**src/rtl/usi_bus_pkg.sv**
```systemverilog
// Shared types and widths for the USI bus initiator and its bus interface.
package usi_bus_pkg;

    localparam int unsigned BUS_ADDR_W = 32;
    localparam int unsigned BUS_DATA_W = 32;
    localparam int unsigned BUS_STRB_W = BUS_DATA_W / 8;

    typedef enum logic [1:0] {
        ST_IDLE   = 2'd0,
        ST_ACCESS = 2'd1,
        ST_RESP   = 2'd2
    } bus_init_state_t;

    typedef struct packed {
        logic                  write;
        logic [BUS_ADDR_W-1:0] addr;
        logic [BUS_DATA_W-1:0] wdata;
        logic [BUS_STRB_W-1:0] strobe;
    } bus_req_t;

    typedef struct packed {
        logic [BUS_DATA_W-1:0] rdata;
        logic                  error;
        logic                  timeout;
    } bus_rsp_t;

endpackage

```
**src/rtl/bus_protocol_if.sv**
```systemverilog
// Register-map bus between one requester (initiator) and the register-map responder.
interface bus_protocol_if;
    import usi_bus_pkg::*;

    logic [BUS_ADDR_W-1:0] addr;
    logic [BUS_DATA_W-1:0] wdata;
    logic [BUS_STRB_W-1:0] strobe;
    logic                  wen;
    logic                  ren;
    logic [BUS_DATA_W-1:0] rdata;
    logic                  error;
    logic                  request_stall;

    modport initiator (
        output addr, wdata, strobe, wen, ren,
        input  rdata, error, request_stall
    );

    modport responder (
        input  addr, wdata, strobe, wen, ren,
        output rdata, error, request_stall
    );

endinterface

```
**src/rtl/bus_timeout_counter.sv**
```systemverilog
// Counts stalled access cycles; expired fires on the stalled cycle that reaches TIMEOUT_CYCLES.
module bus_timeout_counter #(
    parameter int unsigned TIMEOUT_CYCLES = 16
) (
    input  logic CLK,
    input  logic nRST,
    input  logic clear,
    input  logic enable,
    output logic expired
);

    localparam int unsigned CNT_W = $clog2(TIMEOUT_CYCLES + 1);

    logic [CNT_W-1:0] count;

    always_ff @(posedge CLK or negedge nRST) begin
        if (!nRST) begin
            count <= '0;
        end else if (clear) begin
            count <= '0;
        end else if (enable) begin
            count <= count + CNT_W'(1);
        end
    end

    // The count reaches TIMEOUT_CYCLES on the same edge the access aborts.
    assign expired = enable && (count == CNT_W'(TIMEOUT_CYCLES - 1));

endmodule

```
**src/rtl/bus_protocol_initiator.sv**
```systemverilog
// Single-outstanding bus_protocol_if requester with valid/ready command and response channels.
// Optional stall timeout is built when BUS_INIT_TIMEOUT_EN is defined.
module bus_protocol_initiator
    import usi_bus_pkg::*;
#(
    parameter int unsigned TIMEOUT_CYCLES = 16
) (
    input  logic                  CLK,
    input  logic                  nRST,
    input  logic                  req_valid,
    output logic                  req_ready,
    input  logic                  req_write,
    input  logic [BUS_ADDR_W-1:0] req_addr,
    input  logic [BUS_DATA_W-1:0] req_wdata,
    input  logic [BUS_STRB_W-1:0] req_strobe,
    output logic                  rsp_valid,
    input  logic                  rsp_ready,
    output logic [BUS_DATA_W-1:0] rsp_rdata,
    output logic                  rsp_error,
    output logic                  rsp_timeout,
    bus_protocol_if.initiator     bpif
);

    if (TIMEOUT_CYCLES < 1) begin : g_bad_timeout
        $error("TIMEOUT_CYCLES must be at least 1");
    end

    bus_init_state_t state_q, state_d;
    bus_req_t        req_q, req_d;
    bus_rsp_t        rsp_q, rsp_d;
    logic            wen_q, wen_d;
    logic            ren_q, ren_d;
    logic            rsp_valid_q, rsp_valid_d;
    logic            req_ready_q, req_ready_d;
    logic            timeout_c;

`ifdef BUS_INIT_TIMEOUT_EN
    bus_timeout_counter #(
        .TIMEOUT_CYCLES(TIMEOUT_CYCLES)
    ) u_timeout (
        .CLK     (CLK),
        .nRST    (nRST),
        .clear   (state_q == ST_IDLE),
        .enable  ((state_q == ST_ACCESS) && bpif.request_stall),
        .expired (timeout_c)
    );
`else
    assign timeout_c = 1'b0;
`endif

    // Next state and next registered outputs.
    always_comb begin
        state_d     = state_q;
        req_d       = req_q;
        rsp_d       = rsp_q;
        wen_d       = wen_q;
        ren_d       = ren_q;
        rsp_valid_d = rsp_valid_q;
        req_ready_d = req_ready_q;
        case (state_q)
            ST_IDLE: begin
                if (req_valid) begin
                    state_d     = ST_ACCESS;
                    req_d       = '{write: req_write, addr: req_addr,
                                    wdata: req_wdata, strobe: req_strobe};
                    wen_d       = req_write;
                    ren_d       = !req_write;
                    req_ready_d = 1'b0;
                end
            end
            ST_ACCESS: begin
                if (!bpif.request_stall) begin
                    state_d     = ST_RESP;
                    wen_d       = 1'b0;
                    ren_d       = 1'b0;
                    rsp_valid_d = 1'b1;
                    rsp_d       = '{rdata: req_q.write ? '0 : bpif.rdata,
                                    error: bpif.error, timeout: 1'b0};
                end else if (timeout_c) begin
                    state_d     = ST_RESP;
                    wen_d       = 1'b0;
                    ren_d       = 1'b0;
                    rsp_valid_d = 1'b1;
                    rsp_d       = '{rdata: '0, error: 1'b1, timeout: 1'b1};
                end
            end
            ST_RESP: begin
                if (rsp_ready) begin
                    state_d     = ST_IDLE;
                    rsp_valid_d = 1'b0;
                    req_ready_d = 1'b1;
                end
            end
            default: begin
                state_d     = ST_IDLE;
                wen_d       = 1'b0;
                ren_d       = 1'b0;
                rsp_valid_d = 1'b0;
                req_ready_d = 1'b1;
            end
        endcase
    end

    always_ff @(posedge CLK or negedge nRST) begin
        if (!nRST) begin
            state_q     <= ST_IDLE;
            req_q       <= '0;
            rsp_q       <= '0;
            wen_q       <= 1'b0;
            ren_q       <= 1'b0;
            rsp_valid_q <= 1'b0;
            req_ready_q <= 1'b1;
        end else begin
            state_q     <= state_d;
            req_q       <= req_d;
            rsp_q       <= rsp_d;
            wen_q       <= wen_d;
            ren_q       <= ren_d;
            rsp_valid_q <= rsp_valid_d;
            req_ready_q <= req_ready_d;
        end
    end

    assign bpif.addr   = req_q.addr;
    assign bpif.wdata  = req_q.wdata;
    assign bpif.strobe = req_q.strobe;
    assign bpif.wen    = wen_q;
    assign bpif.ren    = ren_q;

    assign req_ready   = req_ready_q;
    assign rsp_valid   = rsp_valid_q;
    assign rsp_rdata   = rsp_q.rdata;
    assign rsp_error   = rsp_q.error;
    assign rsp_timeout = rsp_q.timeout;

endmodule

```
**src/flat_wrapper.sv**
```systemverilog
// flat-port wrapper written by rule: the top's interface ports become plain ports
module bus_protocol_initiator_flat import usi_bus_pkg::*;
#(
    parameter int unsigned TIMEOUT_CYCLES = 16
)
  (CLK, nRST, req_valid, req_ready, req_write, req_addr, req_wdata, req_strobe, rsp_valid, rsp_ready, rsp_rdata, rsp_error, rsp_timeout, bpif_addr, bpif_wdata, bpif_strobe, bpif_wen, bpif_ren, bpif_rdata, bpif_error, bpif_request_stall);
  bus_protocol_if bpif_i ();
  input  logic CLK;
  input  logic nRST;
  input  logic req_valid;
  output logic req_ready;
  input  logic req_write;
  input  logic [BUS_ADDR_W-1:0] req_addr;
  input  logic [BUS_DATA_W-1:0] req_wdata;
  input  logic [BUS_STRB_W-1:0] req_strobe;
  output logic rsp_valid;
  input  logic rsp_ready;
  output logic [BUS_DATA_W-1:0] rsp_rdata;
  output logic rsp_error;
  output logic rsp_timeout;
  output wire logic [$bits(bpif_i.addr)-1:0] bpif_addr;
  output wire logic [$bits(bpif_i.wdata)-1:0] bpif_wdata;
  output wire logic [$bits(bpif_i.strobe)-1:0] bpif_strobe;
  output wire logic [$bits(bpif_i.wen)-1:0] bpif_wen;
  output wire logic [$bits(bpif_i.ren)-1:0] bpif_ren;
  input wire logic [$bits(bpif_i.rdata)-1:0] bpif_rdata;
  input wire logic [$bits(bpif_i.error)-1:0] bpif_error;
  input wire logic [$bits(bpif_i.request_stall)-1:0] bpif_request_stall;
  assign bpif_addr = bpif_i.addr;
  assign bpif_wdata = bpif_i.wdata;
  assign bpif_strobe = bpif_i.strobe;
  assign bpif_wen = bpif_i.wen;
  assign bpif_ren = bpif_i.ren;
  assign bpif_i.rdata = bpif_rdata;
  assign bpif_i.error = bpif_error;
  assign bpif_i.request_stall = bpif_request_stall;
  bus_protocol_initiator #(.TIMEOUT_CYCLES(TIMEOUT_CYCLES)) u_core (.CLK(CLK), .nRST(nRST), .req_valid(req_valid), .req_ready(req_ready), .req_write(req_write), .req_addr(req_addr), .req_wdata(req_wdata), .req_strobe(req_strobe), .rsp_valid(rsp_valid), .rsp_ready(rsp_ready), .rsp_rdata(rsp_rdata), .rsp_error(rsp_error), .rsp_timeout(rsp_timeout), .bpif(bpif_i));
endmodule
```
**config.mk**
```make
export PLATFORM = asap7
export DESIGN_NAME = bus_protocol_initiator_flat
export DESIGN_NICKNAME = d
export VERILOG_FILES = /design/src/rtl/usi_bus_pkg.sv /design/src/rtl/bus_protocol_if.sv /design/src/rtl/bus_timeout_counter.sv /design/src/rtl/bus_protocol_initiator.sv /design/src/flat_wrapper.sv
export SDC_FILE = /design/constraint.sdc
export NUM_CORES = 1
export LEC_CHECK = 0
export BUFFER_PORTS_ARGS = -buffer_cell BUFx3_ASAP7_75t_R
export CELL_PAD_IN_SITES_DETAIL_PLACEMENT = 1
export CELL_PAD_IN_SITES_GLOBAL_PLACEMENT = 1
export CORE_MARGIN = 2
export CORE_UTILIZATION = 42
export CORNER = BC
export DETAILED_ROUTE_END_ITERATION = 16
export HOLD_SLACK_MARGIN = 6.0
export PLACE_DENSITY_LB_ADDON = 0.1
export SLEW_MARGIN = 5
export SYNTH_ARGS = -nofsm -noshare
export SYNTH_HDL_FRONTEND = slang
export SYNTH_SLANG_ARGS = --single-unit
export TNS_END_PERCENT = 10
```
**constraint.sdc**
```tcl
# times in ps, capacitances in fF
create_clock -name CLK -period 230 [get_ports CLK]
set_clock_uncertainty 10 [all_clocks]
set_input_delay 46 -clock CLK [delete_from_list [all_inputs] [get_ports CLK]]
set_output_delay 46 -clock CLK [all_outputs]
set_load 2 [all_outputs]
```
==> results of run 1 <==
state kept, by name, indices dropped and copies added (netlist names):
register	flops
u_core.bpif.strobe	4
u_core.bpif.wdata	32
u_core.bpif.wen	1
u_core.req_q	1
u_core.bpif.ren	1
u_core.rsp_valid	1
u_core.req_ready	1
u_core.rsp_rdata	32
u_core.bpif.addr	32
u_core.state_q	2
u_core.rsp_error	1
layout by cell type (no fill, tap or decap), drive strengths merged:
cell type	instances
NAND2	4
NOR2	1
DFFASRHQN	108
INV	112
AO21	106
OR3	2
BUF	339
TIEHI	108
AO22	1
AO32	2
AND2	71
TIELO	1
AND4	33
AND3	4
cells in the mapped netlist (all sizes together):
| cell type | n |
|---|---|
| TIELO | 1 |
| DFFASRHQN | 108 |
| AND3 | 4 |
| AND4 | 33 |
| AO21 | 106 |
| AO32 | 2 |
| NOR2 | 1 |
| TIEHI | 1 |
| OR3 | 2 |
| AO22 | 1 |
| AND2 | 71 |
| NAND2 | 4 |
| INV | 110 |
| BUF | 98 |
metal layers:
layer  GRT usage  vias up  part of all wire
M1             -     2186                 -
M2         0.170     3147              0.34
M5        0.0433        2             0.069
M7             0        -                 0
M3         0.169      414              0.46
M4        0.0458      132              0.13
M6             0        2                 0
through the flow:
stage	cells	hold WS, ps	area, um2	utilization	power [mW]
after floorplan	649	10.2	79.2	-	2.77
after global placement	872	38.0	94.1	0.549	3.21
after detailed placement	872	38.2	94.1	0.549	3.24
after CTS	981	6.58	103	0.600	3.70
after global routing	988	6.08	103	0.603	3.82
final	988	8.77	103	0.603	3.68
cell families after synthesis:
kind of cell	after synthesis	share of synthesized area
AO/OA/AOI/OAI	109	0.131
buffers and inverters	208	0.172
flip-flops	108	0.549
other	2	0.00117
AND/OR/NAND/NOR	115	0.146
what timing repair did:
item,in CTS,in global routing
gates resized for setup,0,0
endpoints found under the hold margin,129,12
hold buffers,93,7
area by class of cell:
class / count / area share
Timing Repair Buffer: 325 / 0.265
Inverter: 110 / 0.0465
Tie cell: 109 / 0.0461
Clock inverter: 2 / 0.00155
Multi-Input combinational cell: 224 / 0.200
Clock buffer: 14 / 0.0175
Tap cell: 96 / 0.0271
Sequential cell: 108 / 0.396
how the worst max path moves through the flow:
stage | start | endpoint | slack (ps)
3_3_place_gp | u_core.state_q[0] | u_core.bpif.addr[7] | 41
6_report | u_core.state_q[0] | u_core.rsp_rdata[10] | 27
4_1_cts | u_core.state_q[0] | u_core.rsp_rdata[2] | 32
2_1_floorplan | u_core.state_q[0] | u_core.bpif.addr[23] | 70
5_1_grt | u_core.state_q[0] | u_core.rsp_rdata[10] | 22
3_5_place_dp | u_core.state_q[0] | u_core.rsp_rdata[2] | 37
power breakdown:
group / internal [mW] / total, mW / switching (mW)
clock: 0.202 / 0.436 / 0.233
combinational: 0.974 / 1.94 / 0.962
sequential: 1.19 / 1.31 / 0.122
total: 2.37 / 3.68 / 1.32
worst max-delay path, delay by kind of cell (launching register included):
kind | cells | cell delay [ps]
AOI/OAI and AO/OA | 1 | 20
buffers and inverters | 1 | 28
DFF | 1 | 69
and+or+nand+nor | 2 | 54
==> results by group, run 1 <==
Cells and area
  – Area of the multi-input gates: 20.7 um2
  – Filler Cells Inserted: 1337
  – Reg area: 40.9 um2
  – Antenna diodes: 0
  – Fraction of layout cells with a size suffix above 1: 0.476
  – Area Overhead vs Synth: 38.7%
  – Final nets: 994

STA
  – Min cycle time layout: 203 ps
  – Final Max Tran Viols: 0
  – Worst setup margin: 26.6 ps
  – Slew headroom: 0.617
  – Worst-margin pin slew: 123 ps
  – Setup Total Neg Slack: 0 ps
  – Final setup fails: 0
  – Hold Violations, Final: 0
  – Final cycle utilization of the critical path: 0.884
  – Fmax: 4.92 GHz
  – RSZ-0062 raised after global routing: no

Floorplanning
  – Die extent in y: 17.3 um
  – Die footprint: 300 um2
  – Die Wd: 17.3 um
  – Starting Density: 0.435
  – Core ar.: 171 um2
  – Placement Rows: 48
  – I/O Pins: 213

Worst hold path
  – Hold path startpoint: req_addr[28]
  – Hold EP: u_core.bpif.addr[28]
  – Tightest Hold Check Type: in2reg
  – WHS Path Cells: 3

Yosys
  – Yosys warnings: 1
  – Synth Instances: 542
  – Yosys cell types: 21
  – Flop and latch count out of synthesis: 108
  – Avg Inst Size Synth: 0.138 um2
  – Post-synthesis sequential area ratio: 0.549
  – Synth top area cells: DFFASRHQNx1, AO21x1, BUFx2
  – Yosys top cell by area: DFFASRHQNx1
  – Synth top area share: 0.549
  – Mapped cell area: 74.6 um2

Drt
  – DR vias: 5883
  – DR WL/cell: 2.19 um
  – Antenna viol nets, final: 0
  – Pre-Repair DR Iteration Count: 4
  – M3 WL: 1010 um
  – M2 wire length: 738 um
  – DRT Wirelength: 2170 um
  – WL M4: 273 um
  – Residual DRC: 0
  – Starting DRC count in detailed routing: 133
  – Vias/cell: 5.95

Global routing
  – First-pass GRT wire length: 3300 um
  – Overflow after GRT: 0
  – Gr usage total: 0.0867
  – Largest net degree at the start of global routing: 43
  – Vias in the first global route: 5984

CTS
  – CTS clk-pin slew, worst paths: 24 ps
  – TritonCTS buffer count: 9
  – Max clock buf depth: 2
  – Clock root buffer master: BUFx4
  – Clock Latency Late Sink: 50 ps
  – H-Tree Depth: 3
  – Setup bufs post-CTS: 0
  – Clk sinks: 108
  – CTS tree: done

Critical path
  – R2r setup slk: 27 ps
  – Critical path's slowest cell: DFFASRHQNx1
  – Crit-path cells: NOR2x2 -> NAND2x1 -> BUFx3 -> AO21x1
  – Crit end category: register
  – Required time worst endpoint: 256 ps
  – R2R Path Start: u_core.state_q[0]
  – Startpoint class of the critical path: register
  – Critical path class: reg2reg
  – Reg2reg path depth: 4
  – Worst path max stage delay: 69 ps
  – Worst reg2reg path endpoint: u_core.rsp_rdata[10]
  – Worst Path Max Fanout: 20
  – CP arrival: 230 ps

Placement
  – Routability congestion estimate: 0.556
  – HPWL Detailed: 1590 um
  – Port bufs: 211
  – Setup WS pre-CTS: 36.6 ps

Power and ir drop
  – PD cells: 35600 nW/um2
  – Peak VDD IR: 7.30 mV
  – Leak: 50.9 nW

Status
  – Status: complete, no violations

Flow run
  – Max-Cap Viols: 0
Power figures use the tool's default switching activity.
==> run 2, diff against run 1 <==
PLACE_DENSITY = 0.93   (was default)
PLACE_DENSITY_LB_ADDON = default   (was 0.1)
REMOVE_ABC_BUFFERS = 1   (was default)
==> run 2 against run 1 <==
Against the previous run: count of clock-buffer cells in the layout shrank 3; worst setup slack lost 28 ps; largest cell class unchanged; die area is the same; the run now ends with negative setup slack unresolved; power shrank 0.48%; utilization shrank 0.65 points; via count grew 0.90%; cell count shrank 0.91%; sequential cell count is the same; clock power shrank 11%.
==> results by group, run 2 (synthesis results as in run 1) <==
Status
  – Status: finished with violations
  – Failing checks: negative setup slack

Cells and area
  – Most common cell after layout, fill and taps aside: BUFx3
  – Fraction of layout cells with a size suffix above 1: 0.471
  – Area Overhead vs Synth: 37.2%
  – Filler Cells Inserted: 1339
  – Most frequent cells in the layout: BUFx3, INVx1, DFFASRHQNx1, TIEHIx1, AO21x1
  – Final nets: 985
  – Util after Layout: 0.597
  – Area of the multi-input gates: 20.7 um2
  – Antenna diodes: 0
  – Reg area: 40.9 um2

CTS
  – Setup bufs post-CTS: 0
  – Max clock buf depth: 2
  – CTS clk-pin slew, worst paths: 23 ps
  – Clk sinks: 108
  – Clock root buffer master: BUFx4
  – Clock Latency Late Sink: 50 ps
  – CTS tree: done
  – TritonCTS buffer count: 9
  – PostCTS Resize Cnt: 0
  – H-Tree Depth: 3

Critical path
  – Reg2reg path depth: 3
  – Worst path max stage delay: 63 ps
  – Critical Path Source: u_core.state_q[1]
  – Critical path class: reg2reg
  – CP arrival: 267 ps
  – Worst setup endpoint: u_core.bpif.addr[27]
  – R2r setup slk: -1 ps
  – Startpoint class of the critical path: register
  – Critical path's slowest cell: DFFASRHQNx1
  – Crit-path cells: AND3x4 -> AND2x2 -> AO21x2
  – Required time worst endpoint: 266 ps
  – R2R Path Start: u_core.state_q[1]
  – Worst reg2reg path endpoint: u_core.bpif.addr[27]
  – Crit end category: register
  – Worst Path Max Fanout: 69

Drt
  – WL M4: 203 um
  – Vias/cell: 6.06
  – DR WL/cell: 2.37 um
  – DRT Wirelength: 2330 um
  – Pre-Repair DR Iteration Count: 2
  – M3 WL: 1220 um
  – M2 wire length: 667 um
  – Antenna viol nets, final: 0
  – Starting DRC count in detailed routing: 93
  – Residual DRC: 0
  – DR vias: 5936

STA
  – Final setup fails: 5
  – Fmax: 4.32 GHz
  – RSZ-0062 raised after global routing: no
  – Worst setup margin: -1.47 ps
  – Min cycle time layout: 231 ps
  – Worst-margin pin slew: 188 ps
  – Setup Total Neg Slack: -4.95 ps
  – Final cycle utilization of the critical path: 1.01
  – Final Max Tran Viols: 0
  – Slew headroom: 0.412
  – Hold Violations, Final: 0

Power and ir drop
  – Pwr Total: 3.66 mW
  – Leak: 49.9 nW
  – PD cells: 35800 nW/um2
  – Peak VDD IR: 9.63 mV

Global routing
  – First-pass GRT wire length: 3370 um
  – Vias in the first global route: 5874
  – Gr usage total: 0.0900
  – Overflow after GRT: 0
  – Largest net degree at the start of global routing: 70

Floorplanning
  – Die extent in y: 17.3 um
  – I/O Pins: 213
  – Die footprint: 300 um2
  – Core ar.: 171 um2
  – Placement Rows: 48
  – Starting Density: 0.435
  – Die Wd: 17.3 um

Placement
  – Routability congestion estimate: 0.562
  – HPWL Detailed: 1630 um
  – Port bufs: 211
  – Setup WS pre-CTS: 35.3 ps

Flow run
  – Max-Cap Viols: 0

Worst hold path
  – Tightest Hold Check Type: in2reg
==> run 2: changes by cell type in the layout (fill, tap and decap cells not counted) <==
cell	previous run	this run
BUFx2	101	93
BUFx6f	8	6
BUFx8	2	0
BUFx12	2	1
BUFx3	217	218
INVx3	1	2
INVx4	1	2
INVx5	0	1
==> run 2: through the flow <==
stage	cells	hold slack [ps]	cell area [um2]
after floorplan	551	10.2	71.2
after global placement	871	37.2	93.9
after detailed placement	871	37.7	93.9
after CTS	956	6.03	101
after global routing	979	5.70	102
final	979	8.66	102
==> run 2: power breakdown <==
group / switching [mW] / internal, mW / leakage (nW) / total [mW]
combinational: 0.990 / 0.976 / 36.5 / 1.97
sequential: 0.124 / 1.19 / 12.2 / 1.31
clock: 0.243 / 0.143 / 1.27 / 0.386
==> run 2: worst max-delay path, delay by kind of cell (launching register included) <==
kind               cells  cell delay, ps
AOI/OAI and AO/OA      1              18
DFF                    1              63
and+or+nand+nor        2              80
==> run 2: repair_timing <==
action                                 4_1_cts  5_1_grt
endpoints found under the hold margin      101       26
hold buffers                                69       23
setup endpoints to repair                    0        0
==> run 2: cell type report <==
cell class                      count  area share
Multi-Input combinational cell    224       0.202
Clock inverter                      5     0.00413
Clock buffer                       11      0.0120
Inverter                          110      0.0470
Timing Repair Buffer              316       0.261
Sequential cell                   108       0.400
Tap cell                           96      0.0274
Tie cell                          109      0.0466
==> run 2: metal layers <==
metal / up-vias / track usage / share of wire
M1: 2168 / - / -
M2: 3210 / 0.152 / 0.29
M3: 375 / 0.195 / 0.52
M4: 179 / 0.0344 / 0.087
M5: 2 / 0.0581 / 0.098
M6: 2 / 0 / 0
M7: - / 0.00188 / 0.0022
==> run 2: worst min-delay path by stage <==
stage          cells after the start        startpoint                     to
2_1_floorplan                      0              nRST       u_core.req_ready
3_3_place_gp                       2  u_core.rsp_valid       u_core.rsp_valid
3_5_place_dp                       2  u_core.rsp_valid       u_core.rsp_valid
4_1_cts                            3      req_addr[14]   u_core.bpif.addr[14]
5_1_grt                            3     req_wdata[14]  u_core.bpif.wdata[14]
6_report                           3     req_wdata[13]  u_core.bpif.wdata[13]
==> run 3, diff against run 2 <==
CORE_ASPECT_RATIO = 0.5   (was default)
clock period = 280 ps   (was 230 ps; I/O delays follow)
==> run 3 against run 2 <==
Against the previous run: the run now ends clean; worst setup slack improved by 62 ps; sequential share of layout area rose by 3.2 points; register-to-register slack improved by 62 ps; first-iteration DRC count rose by 6.5%; worst hold slack got worse by 1.0 ps.
==> results by group, run 3 (synthesis results as in run 1) <==
Drt
  – Antenna viol nets, final: 0
  – DR vias: 5378
  – Vias/cell: 6.28
  – Pre-Repair DR Iteration Count: 4
  – DR WL/cell: 2.32 um
  – DRT Wirelength: 1990 um
  – Starting DRC count in detailed routing: 99
  – Residual DRC: 0

Placement
  – Setup WS pre-CTS: 71.6 ps
  – Port bufs: 211
  – HPWL Detailed: 1570 um
  – Routability congestion estimate: 0.550

Global routing
  – Vias in the first global route: 5396
  – First-pass GRT wire length: 2990 um
  – Overflow after GRT: 0
  – Largest net degree at the start of global routing: 70
  – Gr usage total: 0.0767

CTS
  – Clock root buffer master: BUFx4
  – CTS clk-pin slew, worst paths: 27 ps
  – # hold bufs at CTS: 0
  – Clock Latency Late Sink: 52 ps
  – Clk sinks: 108
  – PostCTS Resize Cnt: 0
  – TritonCTS buffer count: 9
  – H-Tree Depth: 3
  – Setup bufs post-CTS: 0
  – CTS tree: done
  – Max clock buf depth: 2

Floorplanning
  – Die footprint: 307 um2
  – Starting Density: 0.433
  – Die Wd: 22.8 um
  – I/O Pins: 213
  – Die extent in y: 13.4 um
  – Placement Rows: 34
  – Core ar.: 172 um2

Power and ir drop
  – Switching Share: 0.365
  – Clock network fraction of total power: 0.115
  – Comb pwr share: 0.514
  – Reg power frac: 0.371
  – Power Internal: 1.87 mW
  – PD cells: 31100 nW/um2
  – Peak VDD IR: 5.74 mV
  – Leak: 45.6 nW
  – P_sw: 1.08 mW

Cells and area
  – Most frequent cells in the layout: BUFx3, INVx1, DFFASRHQNx1, TIEHIx1, AO21x1
  – Most common cell after layout, fill and taps aside: BUFx3
  – Final nets: 891
  – Util after Layout: 0.551
  – Antenna diodes: 0
  – Area Overhead vs Synth: 27.0%
  – Fraction of layout cells with a size suffix above 1: 0.408

STA
  – Final cycle utilization of the critical path: 0.783
  – Final setup fails: 0
  – Slew headroom: 0.507
  – RSZ-0062 raised after global routing: no
  – Worst-margin pin slew: 158 ps
  – Final Max Tran Viols: 0
  – Min cycle time layout: 219 ps
  – Fmax: 4.56 GHz
  – Hold Violations, Final: 0
  – Worst setup margin: 60.8 ps

Flow run
  – Max-Cap Viols: 0

Critical path
  – Required time worst endpoint: 308 ps
  – Reg2reg path depth: 3
  – CP arrival: 247 ps
  – Crit end category: register
  – R2R Path Start: u_core.state_q[1]
  – Worst Path Max Fanout: 69
  – Critical path class: reg2reg
  – Worst reg2reg path endpoint: u_core.bpif.wdata[1]
  – R2r setup slk: 61 ps
  – Startpoint class of the critical path: register

Status
  – Status: complete, no violations

Worst hold path
  – Tightest Hold Check Type: in2async
## run 3: area by class of cell
class | count | area, um2
tie cells | 109 | 4.77
multi-input cells | 224 | 20.7
clock inverters | 5 | 0.714
flip-flops and latches | 108 | 40.9
clock buffers | 11 | 1.33
repair buffers | 222 | 19.5
inverters | 110 | 4.81
fillers | 1270 | 77.3
well taps | 68 | 1.98
## run 3: how the worst max path moves through the flow
stage | startpoint | endpoint | cells after the start
global route | u_core.state_q[1] | u_core.bpif.wdata[1] | 3
CTS | u_core.state_q[1] | u_core.bpif.wdata[1] | 3
finish | u_core.state_q[1] | u_core.bpif.wdata[1] | 3
detailed placement | u_core.state_q[1] | u_core.bpif.addr[26] | 3
floorplan | u_core.state_q[1] | u_core.bpif.addr[23] | 2
global placement | u_core.state_q[1] | u_core.bpif.addr[27] | 3
## run 3: worst max-delay path: stages (launching register included)
cell and delay, ps:
DFFASRHQNx1 78, AND3x4 61, AND2x2 27, AO21x2 12
## run 3: power groups by stage
| stage | sequential (mW) | clock (mW) | combinational (mW) |
|---|---|---|---|
| floorplan | 1.13 | 0 | 0.866 |
| global placement | 1.11 | 0 | 1.51 |
| detailed placement | 1.11 | 0 | 1.53 |
| CTS | 1.09 | 0.343 | 1.54 |
| global route | 1.11 | 0.358 | 1.60 |
| finish | 1.09 | 0.339 | 1.52 |
## run 3: per-stage QoR
| step | cell area (um2) | power, mW | instances | hold WS [ps] | TNS (ps) |
|---|---|---|---|---|---|
| finish | 94.7 | 2.95 | 857 | 7.62 | 0 |
| CTS | 94.6 | 2.98 | 855 | 6.69 | 0 |
| floorplan | 71.2 | 1.99 | 551 | 20.2 | -506 |
| detailed placement | 92.5 | 2.64 | 839 | 37.4 | 0 |
| global placement | 92.5 | 2.62 | 839 | 36.9 | 0 |
| global route | 94.7 | 3.06 | 857 | 9.90 | 0 |
## run 3: routing by layer
layer	vias to the layer above	track usage	share of wire	routed length [um]
M7	-	0	0	0
M4	185	0.0320	0.085	168
M3	380	0.162	0.49	965
M5	0	0.0535	0.12	244
M1	1980	-	-	-
M2	2833	0.131	0.31	606
M6	0	0	0	0
